**config.mk**
```make
export PLATFORM = ihp-sg13g2
export DESIGN_NAME = and_cell_arbiter_flat
export DESIGN_NICKNAME = d
export VERILOG_FILES = /design/src/rtl/and_cell_arbiter_if.sv /design/src/rtl/and_cell_arbiter.sv /design/src/flat_wrapper.sv
export SDC_FILE = /design/constraint.sdc
export NUM_CORES = 1
export LEC_CHECK = 0
export BUFFER_PORTS_ARGS = -buffer_cell sg13g2_buf_2
export CORE_MARGIN = 20
export CORE_UTILIZATION = 30
export DETAILED_ROUTE_END_ITERATION = 10
export GPL_TIMING_DRIVEN = 0
export PLACE_DENSITY = 0.53
export SLEW_MARGIN = 20
export SYNTH_ARGS = -nofsm -noshare
export SYNTH_HDL_FRONTEND = slang
export SYNTH_SLANG_ARGS = --single-unit
```
**constraint.sdc**
```tcl
create_clock -name clk -period 1.1 [get_ports clk]
set_clock_uncertainty 0.2 [all_clocks]
set_input_delay 0.165 -clock clk [delete_from_list [all_inputs] [get_ports clk]]
set_output_delay 0.165 -clock clk [all_outputs]
set_load 0.01 [all_outputs]
```
**src/rtl/and_cell_arbiter_if.sv**
```systemverilog
// and_cell_arbiter_if: requester, response and shared-cell signals of the AND cell arbiter
interface and_cell_arbiter_if #(
  parameter int NREQ  = 4,
  parameter int WIDTH = 1,
  parameter int IDW   = 2
);
  logic [NREQ-1:0]       req;
  logic [NREQ*WIDTH-1:0] op_a;
  logic [NREQ*WIDTH-1:0] op_b;
  logic [NREQ-1:0]       gnt;
  logic                  busy;
  logic [WIDTH-1:0]      cell_in0;
  logic [WIDTH-1:0]      cell_in1;
  logic [WIDTH-1:0]      cell_out;
  logic                  rsp_valid;
  logic [IDW-1:0]        rsp_id;
  logic [WIDTH-1:0]      rsp_data;
  modport master (
    output req, op_a, op_b, cell_out,
    input  gnt, busy, cell_in0, cell_in1, rsp_valid, rsp_id, rsp_data
  );
  modport slave (
    input  req, op_a, op_b, cell_out,
    output gnt, busy, cell_in0, cell_in1, rsp_valid, rsp_id, rsp_data
  );
endinterface

```
**src/rtl/and_cell_arbiter.sv**
```systemverilog
// and_cell_arbiter: round-robin sequencer sharing one registered AND datapath among requesters
module and_cell_arbiter #(
  parameter int NREQ  = 4,
  parameter int WIDTH = 1,
  parameter int IDW   = 2
) (
  input logic clk,
  input logic rst,
  and_cell_arbiter_if.slave bus
);
  typedef enum logic [1:0] {IDLE, ISSUE, WAIT} state_t;
  state_t           state_q, state_d;
  logic [IDW-1:0]   ptr_q, ptr_d, cur_id_q, cur_id_d, rsp_id_q, rsp_id_d, win;
  logic [NREQ-1:0]  gnt_q, gnt_d;
  logic [WIDTH-1:0] in0_q, in0_d, in1_q, in1_d, rsp_data_q, rsp_data_d;
  logic             rsp_valid_q, rsp_valid_d, grant;
  // pick the first requester at or after ptr, wrapping; lowest offset is written last so it wins
  always_comb begin
    win = ptr_q;
    for (int k = NREQ - 1; k >= 0; k--) win = bus.req[ptr_q + IDW'(k)] ? ptr_q + IDW'(k) : win;
  end
  // IDLE -> ISSUE on any request, then a fixed walk through WAIT back to IDLE
  always_comb begin
    state_d = state_q == IDLE ? (|bus.req ? ISSUE : IDLE) : state_q == ISSUE ? WAIT : IDLE;
  end
  // grant bookkeeping, operand capture and response capture once the cell has registered
  always_comb begin
    grant       = state_q == IDLE && |bus.req;
    gnt_d       = grant ? NREQ'(1) << win : '0;
    ptr_d       = grant ? win + IDW'(1) : ptr_q;
    cur_id_d    = grant ? win : cur_id_q;
    in0_d       = grant ? bus.op_a[win*WIDTH +: WIDTH] : in0_q;
    in1_d       = grant ? bus.op_b[win*WIDTH +: WIDTH] : in1_q;
    rsp_valid_d = state_q == WAIT;
    rsp_id_d    = rsp_valid_d ? cur_id_q : rsp_id_q;
    rsp_data_d  = rsp_valid_d ? bus.cell_out : rsp_data_q;
  end
  // state and datapath registers; reset discards any in-flight transaction
  always_ff @(posedge clk) begin
    if (rst) begin
      state_q     <= IDLE;
      ptr_q       <= '0;
      cur_id_q    <= '0;
      gnt_q       <= '0;
      in0_q       <= '0;
      in1_q       <= '0;
      rsp_valid_q <= 1'b0;
      rsp_id_q    <= '0;
      rsp_data_q  <= '0;
    end else begin
      state_q     <= state_d;
      ptr_q       <= ptr_d;
      cur_id_q    <= cur_id_d;
      gnt_q       <= gnt_d;
      in0_q       <= in0_d;
      in1_q       <= in1_d;
      rsp_valid_q <= rsp_valid_d;
      rsp_id_q    <= rsp_id_d;
      rsp_data_q  <= rsp_data_d;
    end
  end
  assign bus.gnt       = gnt_q;
  assign bus.busy      = state_q != IDLE;
  assign bus.cell_in0  = in0_q;
  assign bus.cell_in1  = in1_q;
  assign bus.rsp_valid = rsp_valid_q;
  assign bus.rsp_id    = rsp_id_q;
  assign bus.rsp_data  = rsp_data_q;
endmodule

```
**src/flat_wrapper.sv**
```systemverilog
// flat-port wrapper written by rule: the top's interface ports become plain ports
module and_cell_arbiter_flat 
#(
  parameter int NREQ  = 4,
  parameter int WIDTH = 1,
  parameter int IDW   = 2
)
  (clk, rst, bus_req, bus_op_a, bus_op_b, bus_cell_out, bus_gnt, bus_busy, bus_cell_in0, bus_cell_in1, bus_rsp_valid, bus_rsp_id, bus_rsp_data);
  and_cell_arbiter_if #(.NREQ(NREQ), .WIDTH(WIDTH), .IDW(IDW)) bus_i ();
  input logic clk;
  input logic rst;
  input wire logic [$bits(bus_i.req)-1:0] bus_req;
  input wire logic [$bits(bus_i.op_a)-1:0] bus_op_a;
  input wire logic [$bits(bus_i.op_b)-1:0] bus_op_b;
  input wire logic [$bits(bus_i.cell_out)-1:0] bus_cell_out;
  output wire logic [$bits(bus_i.gnt)-1:0] bus_gnt;
  output wire logic [$bits(bus_i.busy)-1:0] bus_busy;
  output wire logic [$bits(bus_i.cell_in0)-1:0] bus_cell_in0;
  output wire logic [$bits(bus_i.cell_in1)-1:0] bus_cell_in1;
  output wire logic [$bits(bus_i.rsp_valid)-1:0] bus_rsp_valid;
  output wire logic [$bits(bus_i.rsp_id)-1:0] bus_rsp_id;
  output wire logic [$bits(bus_i.rsp_data)-1:0] bus_rsp_data;
  assign bus_i.req = bus_req;
  assign bus_i.op_a = bus_op_a;
  assign bus_i.op_b = bus_op_b;
  assign bus_i.cell_out = bus_cell_out;
  assign bus_gnt = bus_i.gnt;
  assign bus_busy = bus_i.busy;
  assign bus_cell_in0 = bus_i.cell_in0;
  assign bus_cell_in1 = bus_i.cell_in1;
  assign bus_rsp_valid = bus_i.rsp_valid;
  assign bus_rsp_id = bus_i.rsp_id;
  assign bus_rsp_data = bus_i.rsp_data;
  and_cell_arbiter #(.NREQ(NREQ), .WIDTH(WIDTH), .IDW(IDW)) u_core (.clk(clk), .rst(rst), .bus(bus_i));
endmodule
```
---- After elaboration in Yosys (flattened, before gate mapping) ----
Index checks and enable logic that the tools add are counted.
storage, ports and cells
  bits in registers ....................... 16
operators by class
  bitwise operators ....................... 1
  reductions and logical operators ........ 5
  mux-type cells .......................... 15
  shift-type cells ........................ 3
  equal/unequal tests ..................... 2
  magnitude comparators ................... 4
  add/subtract/negate cells ............... 4
operator list
  operator                                             number
  < comparator 2 x 3 -> 1 bit, second input constant   4
  2-to-1 mux 2 bit                                     6
  binary-select mux 1 bit (select 2 bit)               4
  variable part select 4 x 3 -> 1 bit                  2
  2-to-1 mux 1 bit                                     5
  adder 2 x 1 -> 2 bit, second input constant          2
  adder 2 bit, second input constant                   2
  OR reduction 4 bit                                   1
  left shift 1 x 2 -> 4 bit, first input constant      1
  equality test 2 x 1 -> 1 bit, second input constant  1
  equality test 2 bit, second input constant           1
  zero test 2 bit                                      1
  nonzero test 2 bit                                   1
  OR reduction 2 bit                                   1
  logical AND 1 bit                                    1
  NOT 1 bit                                            1

---- Logic depth before layout (Yosys ltp) ----
Gate-level depths: netlist (run 1).
  depth in word-level cells ............... 8
  depth in mapped cells ................... 7

---- Worst setup path before layout (run 1) ----
Ideal clock, no wire load.
  kind .................................... register to register
  start point ............................. register u_core.ptr_q[1]
  end point ............................... register u_core.in0_q, in the netlist u_core.bus.cell_in0
  path buffers ............................ 1
  arrival ................................. 0.870 ns
  library setup time ...................... 0.125 ns
  cell stages (with the launch flop) ...... 8
  path slack .............................. -0.095 ns
  clock period less this slack ............ 1.195 ns
  required time ........................... 0.775 ns
  cell sequence ........................... dfrbpq_1 -> nor2b_1 -> o21ai_1 -> nand4_1 -> buf_4 -> mux4_1 -> nand2_2 -> a21oi_2
between the ends
  longest elaborated chain between the ends .. 8
  elaborated cells on any way between the ends .. 16
  those cells by class .................... 3 x add/sub; 1 x shift; 12 x mux
ends and longest elaborated chain
  item                                    line                    text
  start, declared                         and_cell_arbiter.sv:13  logic [IDW-1:0] ptr_q, ptr_d, cur_id_q, cur_id_d, rsp_id_q, rsp_id_d, win;
  start signal, assigned                  and_cell_arbiter.sv:52  ptr_q <= ptr_d;
  adder 2 bit                             and_cell_arbiter.sv:20  for (int k = NREQ - 1; k >= 0; k--) win = bus.req[ptr_q + IDW'(k)] ? ptr_q + IDW'(k) : win;
  binary-select mux 1 bit (select 2 bit)  and_cell_arbiter.sv:20
  2-to-1 mux 1 bit (implied by the code)  and_cell_arbiter.sv:20
  2-to-1 mux 2 bit (3 in series)          and_cell_arbiter.sv:20
  2-to-1 mux 2 bit *                      and_cell_arbiter.sv:20
  variable part select 4 x 3 -> 1 bit *   and_cell_arbiter.sv:32  in0_d = grant ? bus.op_a[win*WIDTH +: WIDTH] : in0_q;
  end signal, assigned                    and_cell_arbiter.sv:55  in0_q <= in0_d;
  end, declared                           and_cell_arbiter.sv:15  logic [WIDTH-1:0] in0_q, in0_d, in1_q, in1_d, rsp_data_q, rsp_data_d;
Every way passes the cells marked *; elsewhere a longest branch is shown, timed or not. The select of a mux whose other input is x is not followed.
A chain may end at the register's enable or synchronous reset.

---- Final worst setup path (run 1) ----
Same ends and word-level chain as after synthesis.

==> implementation parameters, run 1 <==
Parameter                              Value

Detailed routing
  Router iterations before antenna repair ... 4
  Post-detailed-route DRC marker count ... 0
  DRT antenna net count ... 0
  Routed via count divided by cell count ... 4.826
  Metal3 layer wire length in the routed design ... about 1300 um
  Detailed Route WL ... 3040 um
  Routed length per placed instance ... 20.40 um
  Number of DRC markers after the initial detailed-route iteration ... 34
  Sum of Metal4 wire segment lengths after detailed routing ... 37 um
  Uppermost metal layer occupied by signal nets ... Metal4
  Overall via count from detail_route ... between 700 and 800
  Wire length on Metal2 ... 1729 um

Critical path
  Required time reported for the critical path endpoint ... 0.96 ns
  List of cells traversed by the critical path ... buf_2, o21ai_1, nand4_1, buf_4, buf_16, mux4_1, nand2_2, a21oi_2
  Worst-path maximum fanout ... 6
  Critical setup path kind ... register to register
  Standard cell with the maximum stage delay on the critical path ... dfrbpq_2
  Startpoint kind of the worst setup timing path ... register
  Worst Path Arrival ... about 1.1 ns
  Delay contributed by the slowest stage of the critical path ... 0.20 ns
  CP Capture Type ... register

Yosys
  Portion of the post-synthesis area used by sequential elements ... a little over half
  Post-Syn Instances ... 89
  Top cells by instance count after synthesis ... dfrbpq_1 (16), nand2_1 (13), a21oi_1 (8), nor2_1 (8), nor2b_1 (8)
  Per-instance average area after synthesis ... 16.62 um2
  Most frequent cell after synthesis ... dfrbpq_1
  Number of library cell types mapped by synthesis ... 27
  Synth Warn # ... 1
  Cell type with the largest total area after synthesis ... dfrbpq_1
  Top cell type's share of synthesized area ... 53.01%
  Mapped Area ... around 1500 um2
  Most used DFF post-synth ... dfrbpq_1
  Yosys reg bits ... 16
  Largest cells by area after synthesis ... dfrbpq_1 (53%), nand2_1 (6.4%), a21oi_1 (4.9%), nor2b_1 (4.9%), nor2_1 (3.9%)

STA
  Final Setup Violations ... 10
  Fin crit period ... 1.279 ns
  Worst path setup slack after routing ... -0.1793 ns
  RSZ-0062 raised after global routing ... true
  Fin. max-slew vios ... 0
  Fraction of the cycle the final worst path needs ... 116.3%
  Final hold violation count ... 0
  FMAX ... 781.7 MHz
  Actual slew at the worst max-slew pin ... 0.2132 ns
  Number of max-fanout violations in the final report ... 0
  Relative slew margins ... 91.50%

Clock network
  CTS clock-pin slew for the worst setup and hold paths ... around 0.04 ns
  TritonCTS clock tree ... built
  CTS Root Cell ... buf_4
  Number of clock sinks ... 16
  Clock buffers created by TritonCTS ... 5
  Maximum clock path buffer count ... 2
  Worst-skew pair later-pin latency ... 0.18 ns
  H-tree depth ... 2

Floorplanning
  Die Wd ... 110.2 um
  Area of the die ... around 12000 um2
  Number of well-tap cells placed ... 0
  Placement Rows ... 17
  Die H ... 110.2 um
  Number of top-level pins ... 26
  Effective utilization at floorplan ... 33.06%
  Total core area ... 4473 um2

Place
  Area post-placement ... 1834 um2
  Post-placement worst setup slack ... -0.4025 ns
  GP Congestion ... 0.5334
  Count of port buffers added during placement ... 25
  Dpl hpwl ... 2220 um

Final layout
  ANT cells ... 0
  Post-layout utilization of the core ... 47.06%
  Share of final-layout standard cells stronger than drive strength 1 ... 30.87%
  Nets ... 163
  P&R area growth vs syn ... 42.33%
  Final instance area ... around 2100 um2

Worst hold path
  Worst min path class ... input pin to register

Status
  Outcome ... finished with violations
  Failing checks ... setup timing

Global routing
  Maximum number of pins on one net before global-route repair ... 9
  Global Route Usage Sum ... 3.681%
  First-pass GRT wire length ... 4708 um
  Total grt overflow ... 0
  Vias in the first global route ... between 700 and 800
  Number of antenna violations at the first check in global routing ... 0

Power and ir drop
  Leak ... 155.5 nW
  Maximum vdd ir drop ... around 0.0046 V
  Pwr per Cell Area ... about 740 nW/um2

Flow run
  Max-capacitance violation count ... 0
state kept, by name, summed over array words and instances, names as in the netlist:
name,cells
u_core.state_q,2
u_core.bus.cell_in0,1
u_core.cur_id_q,2
u_core.bus.rsp_valid,1
u_core.bus.rsp_id,2
u_core.bus.rsp_data,1
u_core.bus.gnt,4
u_core.ptr_q,2
u_core.bus.cell_in1,1
final cells by class:
cell class	instances	area, um2
fillers	285	2368
inverters	2	10.89
multi-input cells	66	660.4
repair buffers	38	399.2
tie cells	16	116.1
clock buffers	8	94.35
plain buffers	3	36.29
flip-flops and latches	16	787.5
report_power, final:
part | switching (mW) | internal, mW | total, mW
sequential | 0.0199 | 0.862 | 0.882
clock | 0.140 | 0.197 | 0.337
combinational | 0.148 | 0.183 | 0.331
total | 0.308 | 1.24 | 1.55
kinds of logic after synthesis:
kind of cell / count (synthesis) / share of synthesized area, %
AOI/OAI and AO/OA: 14 / 8.957
and+or+nand+nor: 49 / 29.45
DFF: 16 / 53.01
other: 1 / 0.4908
buffers and inverters: 6 / 3.313
muxes: 2 / 3.804
xor gates and xnor gates: 1 / 0.9816
cells in the final DEF, fill, tap and decap left out, types with 2 or more instances in the layout:
master / synthesis / final
nor3_1: 3 / 2
or2_1: 3 / 3
dfrbpq_2: 0 / 2
o21ai_1: 5 / 5
inv_1: 2 / 2
nor2_2: 1 / 3
nand2_1: 13 / 12
a21oi_1: 8 / 8
nand2_2: 1 / 2
nor2_1: 8 / 6
nand2b_1: 5 / 5
dlygate4sd3_1: 0 / 4
tiehi: 1 / 16
buf_2: 1 / 27
buf_1: 2 / 10
nor2b_1: 8 / 7
dfrbpq_1: 16 / 14
buf_4: 1 / 7
path summary, 6_finish.rpt:
kind,cells past startpoint,from,end,slack [ns]
setup / recovery,8,u_core.ptr_q[1],u_core.bus.cell_in0,-0.18
hold / removal,4,bus_op_b[2],u_core.bus.cell_in1,0.09
setup reg to reg,8,u_core.ptr_q[1],u_core.bus.cell_in0,-0.18
hold reg to reg,1,u_core.state_q[1],u_core.state_q[1],0.09
worst max-delay path: cells and delay by family (launching register included):
kind	cells	cell delay (ns)
compound gates	2	0.11
mux	1	0.20
simple gates	2	0.18
flops	1	0.20
buf+inv	3	0.27
routing by layer:
| metal | up-vias | GRT usage [%] |
|---|---|---|
| Metal1 | 413 | - |
| Metal2 | 297 | 9.584 |
| Metal3 | 9 | 5.649 |
| Metal4 | 0 | 0 |
| Metal5 | - | 0 |
per-stage QoR:
stage | TNS, ns | power [mW] | hold slack (ns) | cells
final | -1.013 | 1.550 | 0.08855 | 149
after global placement | -1.770 | 1.137 | 0.08127 | 129
after CTS | -1.048 | 1.556 | 0.07915 | 148
after detailed placement | -2.424 | 1.148 | 0.08069 | 131
after global routing | -1.632 | 1.620 | 0.09888 | 149
after floorplan | -0.08740 | 1.062 | 0.03826 | 104
repair_timing:
action,CTS,global route
pin swaps,3,4
gates resized for setup,8,3
hold buffers,4,0
setup buffers,6,1
hold endpoints to repair,3,0
setup endpoints to repair,9,10
Power figures use the tool's default switching activity.
==> run 2: changes to the inputs <==
--- a/config.mk
+++ b/config.mk
@@ -5,12 +5,12 @@
 export SDC_FILE = /design/constraint.sdc
 export NUM_CORES = 1
 export LEC_CHECK = 0
-export BUFFER_PORTS_ARGS = -buffer_cell sg13g2_buf_2
 export CORE_MARGIN = 20
 export CORE_UTILIZATION = 30
 export DETAILED_ROUTE_END_ITERATION = 10
+export DONT_BUFFER_PORTS = 1
 export GPL_TIMING_DRIVEN = 0
-export PLACE_DENSITY = 0.53
+export PLACE_DENSITY = 0.46
 export SLEW_MARGIN = 20
 export SYNTH_ARGS = -nofsm -noshare
 export SYNTH_HDL_FRONTEND = slang
==> run 2 against run 1 <==
The flow still finishes with violations (setup timing). Non-clock buffer count shrank 29. Utilization shrank 5.7 points. Power shrank 2.6%. Critical path depth is the same. Cell area shrank 12%. Fmax shrank 1.3%. Combinational power shrank 17%. Cell count shrank 19%. Count of clock-buffer cells in the layout is the same. Sequential share of layout area grew 5.2 points.
==> implementation parameters, run 2 (synthesis results as in run 1) <==
Parameter                              Value

Place
  Count of port buffers added during placement ... 0 (-100%)
  GP Congestion ... 0.5071 (-4.9%)
  Dpl hpwl ... 2140 um (-3.6%)
  Area post-placement ... 1608 um2 (-12%)

Final layout
  ANT cells ... 0 (unchanged)
  Leading cell type in the layout, fill and taps excluded ... tiehi
  Final instance area ... 1849 um2 (-12%)
  P&R area growth vs syn ... 25.03%
  Fill cells ... 290 (+1.8%)
  Top library cells by usage in the layout, fill and taps aside ... tiehi (16), dfrbpq_1 (14), nand2_1 (13)
  Number of flip-flops in the largest register ... 4 (unchanged)
  Share of final-layout standard cells stronger than drive strength 1 ... 20.00% (-11 points)
  Nets ... 134 (-18%)

Floorplanning
  Die H ... 110.2 um (unchanged)
  Number of top-level pins ... 26 (unchanged)
  Area of the die ... 12150 um2 (unchanged)
  Number of well-tap cells placed ... 0 (unchanged)
  Die Wd ... 110.2 um (unchanged)
  Effective utilization at floorplan ... 33.06% (unchanged)
  Placement Rows ... 17 (unchanged)
  Total core area ... 4473 um2 (unchanged)

STA
  RSZ-0062 raised after global routing ... true
  Actual slew at the worst max-slew pin ... 0.2166 ns (+0.003384 ns)
  Final hold violation count ... 0 (unchanged)
  Fraction of the cycle the final worst path needs ... 117.9% (+1.6 points)
  Fin crit period ... 1.297 ns (+0.01727 ns)
  FMAX ... 771.3 MHz (-1.3%)
  Relative slew margins ... 91.36% (-0.13 points)
  Final Setup Violations ... 10 (unchanged)
  Worst slack on hold paths ... 0.02132 ns (-0.06723 ns)
  Worst path setup slack after routing ... -0.1966 ns (-0.01727 ns)
  Aggregate negative setup slack ... -1.188 ns (-0.1754 ns)
  Number of max-fanout violations in the final report ... 0 (unchanged)
  Fin. max-slew vios ... 0 (unchanged)

Detailed routing
  DRT antenna net count ... 0 (unchanged)
  Routed length per placed instance ... 24.01 um (+18%)
  Routed via count divided by cell count ... 5.492 (+14%)
  Number of DRC markers after the initial detailed-route iteration ... 31 (-8.8%)
  Overall via count from detail_route ... 659 (-8.3%)
  Router iterations before antenna repair ... 4 (unchanged)
  Detailed Route WL ... 2881 um (-5.2%)
  Post-detailed-route DRC marker count ... 0 (unchanged)

Clock network
  CTS Root Cell ... buf_4
  Maximum clock path buffer count ... 2 (unchanged)
  TritonCTS clock tree ... built
  Number of clock sinks ... 16 (unchanged)
  Worst-skew pair later-pin latency ... 0.18 ns (about the same)
  CTS clock-pin slew for the worst setup and hold paths ... 0.04 ns (about the same)
  H-tree depth ... 2 (unchanged)
  Clock buffers created by TritonCTS ... 5 (unchanged)

Worst hold path
  Worst min path class ... input pin to register

Power and ir drop
  Pwr Total ... 1.509 mW (-2.6%)
  Maximum vdd ir drop ... 0.007904 V (+71%)
  Pwr per Cell Area ... 816.4 nW/um2 (+11%)
  Leak ... 170.5 nW (+9.6%)

Global routing
  Global Route Usage Sum ... 3.808% (+0.13 points)
  Number of antenna violations at the first check in global routing ... 0 (unchanged)
  Vias in the first global route ... 732 (-4.7%)
  Total grt overflow ... 0 (unchanged)
  First-pass GRT wire length ... 4838 um (+2.8%)
  Maximum number of pins on one net before global-route repair ... 9 (unchanged)

Critical path
  Delay contributed by the slowest stage of the critical path ... 0.20 ns (about the same)
  Startpoint kind of the worst setup timing path ... register
  Worst Path Arrival ... 1.16 ns (+0.02 ns)
  Standard cell with the maximum stage delay on the critical path ... dfrbpq_2
  Critical path's top delay family ... simple AND/OR/NAND/NOR gates
  CP Capture Type ... register
  List of cells traversed by the critical path ... nor2b_2, o21ai_1, nand4_1, buf_4, buf_16, mux4_1, nand2_2, a21oi_2
  Required time reported for the critical path endpoint ... 0.96 ns (about the same)
  Worst-path maximum fanout ... 7 (+1)
  Count of buffer and inverter cells on the critical path ... 2 (-1)
  Critical setup path kind ... register to register

Status
  Outcome ... finished with violations
  Failing checks ... setup timing

Flow run
  Max-capacitance violation count ... 0 (unchanged)
-- run 2: layout make-up --
| cell class | instances | area, um2 | share of cell area [%] |
|---|---|---|---|
| Tie cell | 16 | 116.1 | 6.281 |
| Clock buffer | 8 | 94.35 | 5.103 |
| Timing Repair Buffer | 9 | 136.1 | 7.360 |
| Sequential cell | 16 | 787.5 | 42.59 |
| Inverter | 2 | 10.89 | 0.5888 |
| Multi-Input combinational cell | 66 | 667.7 | 36.11 |
| Buffer | 3 | 36.29 | 1.963 |
-- run 2: path summary, 6_finish.rpt --
check / end / start / cells after the start / slack (ns)
worst max-delay path: u_core.bus.cell_in0 / u_core.ptr_q[0] / 8 / -0.20
worst min-delay path: u_core.bus.cell_in1 / bus_op_b[2] / 3 / 0.02
worst max register to register: u_core.bus.cell_in0 / u_core.ptr_q[0] / 8 / -0.20
worst min register to register: u_core.state_q[1] / u_core.state_q[1] / 1 / 0.09
-- run 2: through the flow --
stage	util [%]	setup slack [ns]	instances
after global routing	41.34	-0.2666	120
final	41.34	-0.1966	120
after global placement	35.62	-0.1433	104
after detailed placement	35.94	-0.3333	106
after floorplan	-	-0.07016	104
after CTS	40.73	-0.1935	120
-- run 2: layer usage --
layer   global-route usage [%]  wire, um  up-vias  part of all wire (%)
Metal5                       0         0        -                     0
Metal4                       0        23        0                  0.80
Metal3                   5.943      1311        5                    46
Metal2                   9.780      1546      299                    54
Metal1                       -         -      355                     -
-- run 2: power by group --
| group | total [mW] | switching, mW | internal (mW) |
|---|---|---|---|
| logic | 0.274 | 0.123 | 0.151 |
| clock network | 0.344 | 0.146 | 0.197 |
| registers | 0.892 | 0.0294 | 0.862 |
| total | 1.51 | 0.299 | 1.21 |
-- run 2: worst reg2reg max path, delay by kind of cell (launching register included) --
kind	cells	stage delay [ns]
AND/OR/NAND/NOR	3	0.23
flip-flops	1	0.20
buffers and inverters	2	0.20
multiplexers	1	0.20
AO/OA/AOI/OAI	2	0.16
-- run 2: what timing repair did --
action,in CTS,in global routing
pin swaps,2,3
hold buffers,3,0
setup buffers,4,0
endpoints found under the setup margin,11,11
hold endpoints to repair,9,0
resized for setup,8,7
gates cloned,0,0
==> run 3: changes to the inputs <==
--- a/config.mk
+++ b/config.mk
@@ -10,7 +10,7 @@
 export DETAILED_ROUTE_END_ITERATION = 10
 export DONT_BUFFER_PORTS = 1
 export GPL_TIMING_DRIVEN = 0
-export PLACE_DENSITY = 0.46
+export PLACE_DENSITY = 0.45
 export SLEW_MARGIN = 20
 export SYNTH_ARGS = -nofsm -noshare
 export SYNTH_HDL_FRONTEND = slang
==> constraint.sdc (replaced) <==
create_clock -name clk -period 1.45 [get_ports clk]
set_clock_uncertainty 0.2 [all_clocks]
set_input_delay 0.2175 -clock clk [delete_from_list [all_inputs] [get_ports clk]]
set_output_delay 0.2175 -clock clk [all_outputs]
set_load 0.01 [all_outputs]
==> run 3 against run 2 <==
The run now ends clean. Highest routed layer unchanged. Clock power decreased by 35%. Global-route usage decreased by 0.53 points. Wire length decreased by 10%. Via count decreased by 6.2%. Non-clock buffer count decreased by 4.
==> implementation parameters, run 3 (synthesis results as in run 1) <==
Parameter                              Value

Critical path
  Worst Path Arrival ... 1.18 ns (+0.02 ns)
  CP Capture Type ... register
  Critical setup path kind ... register to register
  Worst-path maximum fanout ... 8 (+1)
  Required time reported for the critical path endpoint ... 1.31 ns (+0.35 ns)
  Startpoint kind of the worst setup timing path ... register

Global routing
  Vias in the first global route ... 657 (-10%)
  Global Route Usage Sum ... 3.276% (-0.53 points)
  Number of antenna violations at the first check in global routing ... 0 (unchanged)
  First-pass GRT wire length ... 4147 um (-14%)
  Maximum number of pins on one net before global-route repair ... 9 (unchanged)
  Total grt overflow ... 0 (unchanged)

Detailed routing
  Routed length per placed instance ... 22.89 um (-4.6%)
  Number of DRC markers after the initial detailed-route iteration ... 34 (+9.7%)
  Router iterations before antenna repair ... 4 (unchanged)
  Post-detailed-route DRC marker count ... 0 (unchanged)
  Overall via count from detail_route ... 618 (-6.2%)
  Detailed Route WL ... 2587 um (-10%)
  DRT antenna net count ... 0 (unchanged)
  Routed via count divided by cell count ... 5.469 (-0.41%)

Place
  Dpl hpwl ... 2087 um (-2.5%)
  Area post-placement ... 1602 um2 (-0.34%)
  Count of port buffers added during placement ... 0 (unchanged)
  Post-placement worst setup slack ... -0.02753 ns (+0.3057 ns)
  GP Congestion ... 0.5270 (+3.9%)

STA
  Fin crit period ... 1.322 ns (+0.02567 ns)
  Fin. max-slew vios ... 0 (unchanged)
  Number of max-fanout violations in the final report ... 0 (unchanged)
  RSZ-0062 raised after global routing ... false
  Worst path setup slack after routing ... 0.1278 ns (+0.3243 ns)
  Relative slew margins ... 89.99% (-1.4 points)
  Final hold violation count ... 0 (unchanged)
  Aggregate negative setup slack ... 0 ns (+1.188 ns)
  Actual slew at the worst max-slew pin ... 0.2510 ns (+0.03442 ns)
  Final Setup Violations ... 0 (-10)
  FMAX ... 756.3 MHz (-1.9%)
  Fraction of the cycle the final worst path needs ... 91.19% (-27 points)
  Worst slack on hold paths ... 0.06611 ns (+0.04479 ns)

Power and ir drop
  Leak ... 178.1 nW (+4.4%)
  Maximum vdd ir drop ... 0.001565 V (-80%)
  Pwr per Cell Area ... 616.1 nW/um2 (-25%)

Clock network
  CTS clock-pin slew for the worst setup and hold paths ... 0.04 ns (about the same)
  Number of clock sinks ... 16 (unchanged)
  Clock buffers created by TritonCTS ... 5 (unchanged)
  H-tree depth ... 2 (unchanged)
  CTS Root Cell ... buf_4
  Maximum clock path buffer count ... 2 (unchanged)
  TritonCTS clock tree ... built
  Worst-skew pair later-pin latency ... 0.18 ns (about the same)

Final layout
  Share of final-layout standard cells stronger than drive strength 1 ... 11.50% (-8.5 points)
  Number of flip-flops in the largest register ... 4 (unchanged)
  Leading cell type in the layout, fill and taps excluded ... tiehi
  Final instance area ... 1716 um2 (-7.2%)
  Top library cells by usage in the layout, fill and taps aside ... tiehi (16), dfrbpq_1 (15), nand2_1 (13)
  Fill cells ... 290 (unchanged)
  ANT cells ... 0 (unchanged)
  Total area of multi-input combinational cells ... 638.7 um2 (-4.3%)
  Register area ... 785.6 um2 (-0.23%)
  P&R area growth vs syn ... 16.07%
  Nets ... 130 (-3.0%)

Status
  Outcome ... complete, no violations

Floorplanning
  Total core area ... 4473 um2 (unchanged)
  Number of well-tap cells placed ... 0 (unchanged)
  Placement Rows ... 17 (unchanged)
  Effective utilization at floorplan ... 33.06% (unchanged)
  Number of top-level pins ... 26 (unchanged)
  Area of the die ... 12150 um2 (unchanged)
  Die Wd ... 110.2 um (unchanged)
  Die H ... 110.2 um (unchanged)

Flow run
  Max-capacitance violation count ... 0 (unchanged)

Worst hold path
  Worst min path class ... input pin to register
[run 3: metrics by stage]
stage	std cells	power, mW	utilization, %
5_1_grt	113	1.111	38.38
6_report	113	1.057	38.38
2_1_floorplan	104	0.8036	-
4_1_cts	113	1.073	38.21
3_3_place_gp	104	0.8319	35.50
3_5_place_dp	106	0.8386	35.82
[run 3: critical path, cell delays in order (launching register included)]
cell      delay, ns
dfrbpq_1       0.20
nor2b_1        0.06
o21ai_1        0.10
nand4_1        0.12
buf_4          0.11
buf_4          0.09
mux4_1         0.21
nand2_2        0.05
a21oi_2        0.06
[run 3: where the power goes]
| group | switching, mW | total [mW] | internal (mW) |
|---|---|---|---|
| Sequential | 0.0224 | 0.676 | 0.654 |
| Combinational | 0.0774 | 0.159 | 0.0820 |
| Clock | 0.0957 | 0.222 | 0.126 |
[run 3: layout make-up]
| type | count | area share [%] |
|---|---|---|
| buffer | 4 | 2.220 |
| clock buffer | 5 | 4.228 |
| inverter | 2 | 0.6343 |
| multi-input combinational | 66 | 37.21 |
| sequential | 16 | 45.77 |
| tie | 16 | 6.765 |
| timing repair buffer | 4 | 3.171 |
[run 3: routing by layer]
| layer | GRT usage, % | share of wire, % | routed length (um) | vias to the layer above |
|---|---|---|---|---|
| Metal5 | 0 | 0 | 0 | - |
| Metal4 | 0 | 0.39 | 10 | 0 |
| Metal3 | 5.649 | 49 | 1280 | 4 |
| Metal2 | 7.698 | 50 | 1296 | 273 |
| Metal1 | - | - | - | 341 |
[run 3: worst paths after layout]
check | startpoint | to | slack (ns) | cells past startpoint
worst max-delay path | u_core.ptr_q[0] | u_core.bus.cell_in0 | 0.13 | 8
worst min-delay path | bus_op_b[0] | u_core.bus.cell_in1 | 0.07 | 3
worst max register to register | u_core.ptr_q[0] | u_core.bus.cell_in0 | 0.13 | 8
worst min register to register | u_core.state_q[1] | u_core.state_q[1] | 0.09 | 1
[run 3: timing repair]
item                                    4_1_cts  5_1_grt
hold buffers                                  2        0
gates cloned                                  0        0
pin swaps                                     0        0
endpoints found under the hold margin         7        0
endpoints found under the setup margin        2        2
gates resized for setup                       1        2
setup buffers                                 0        0
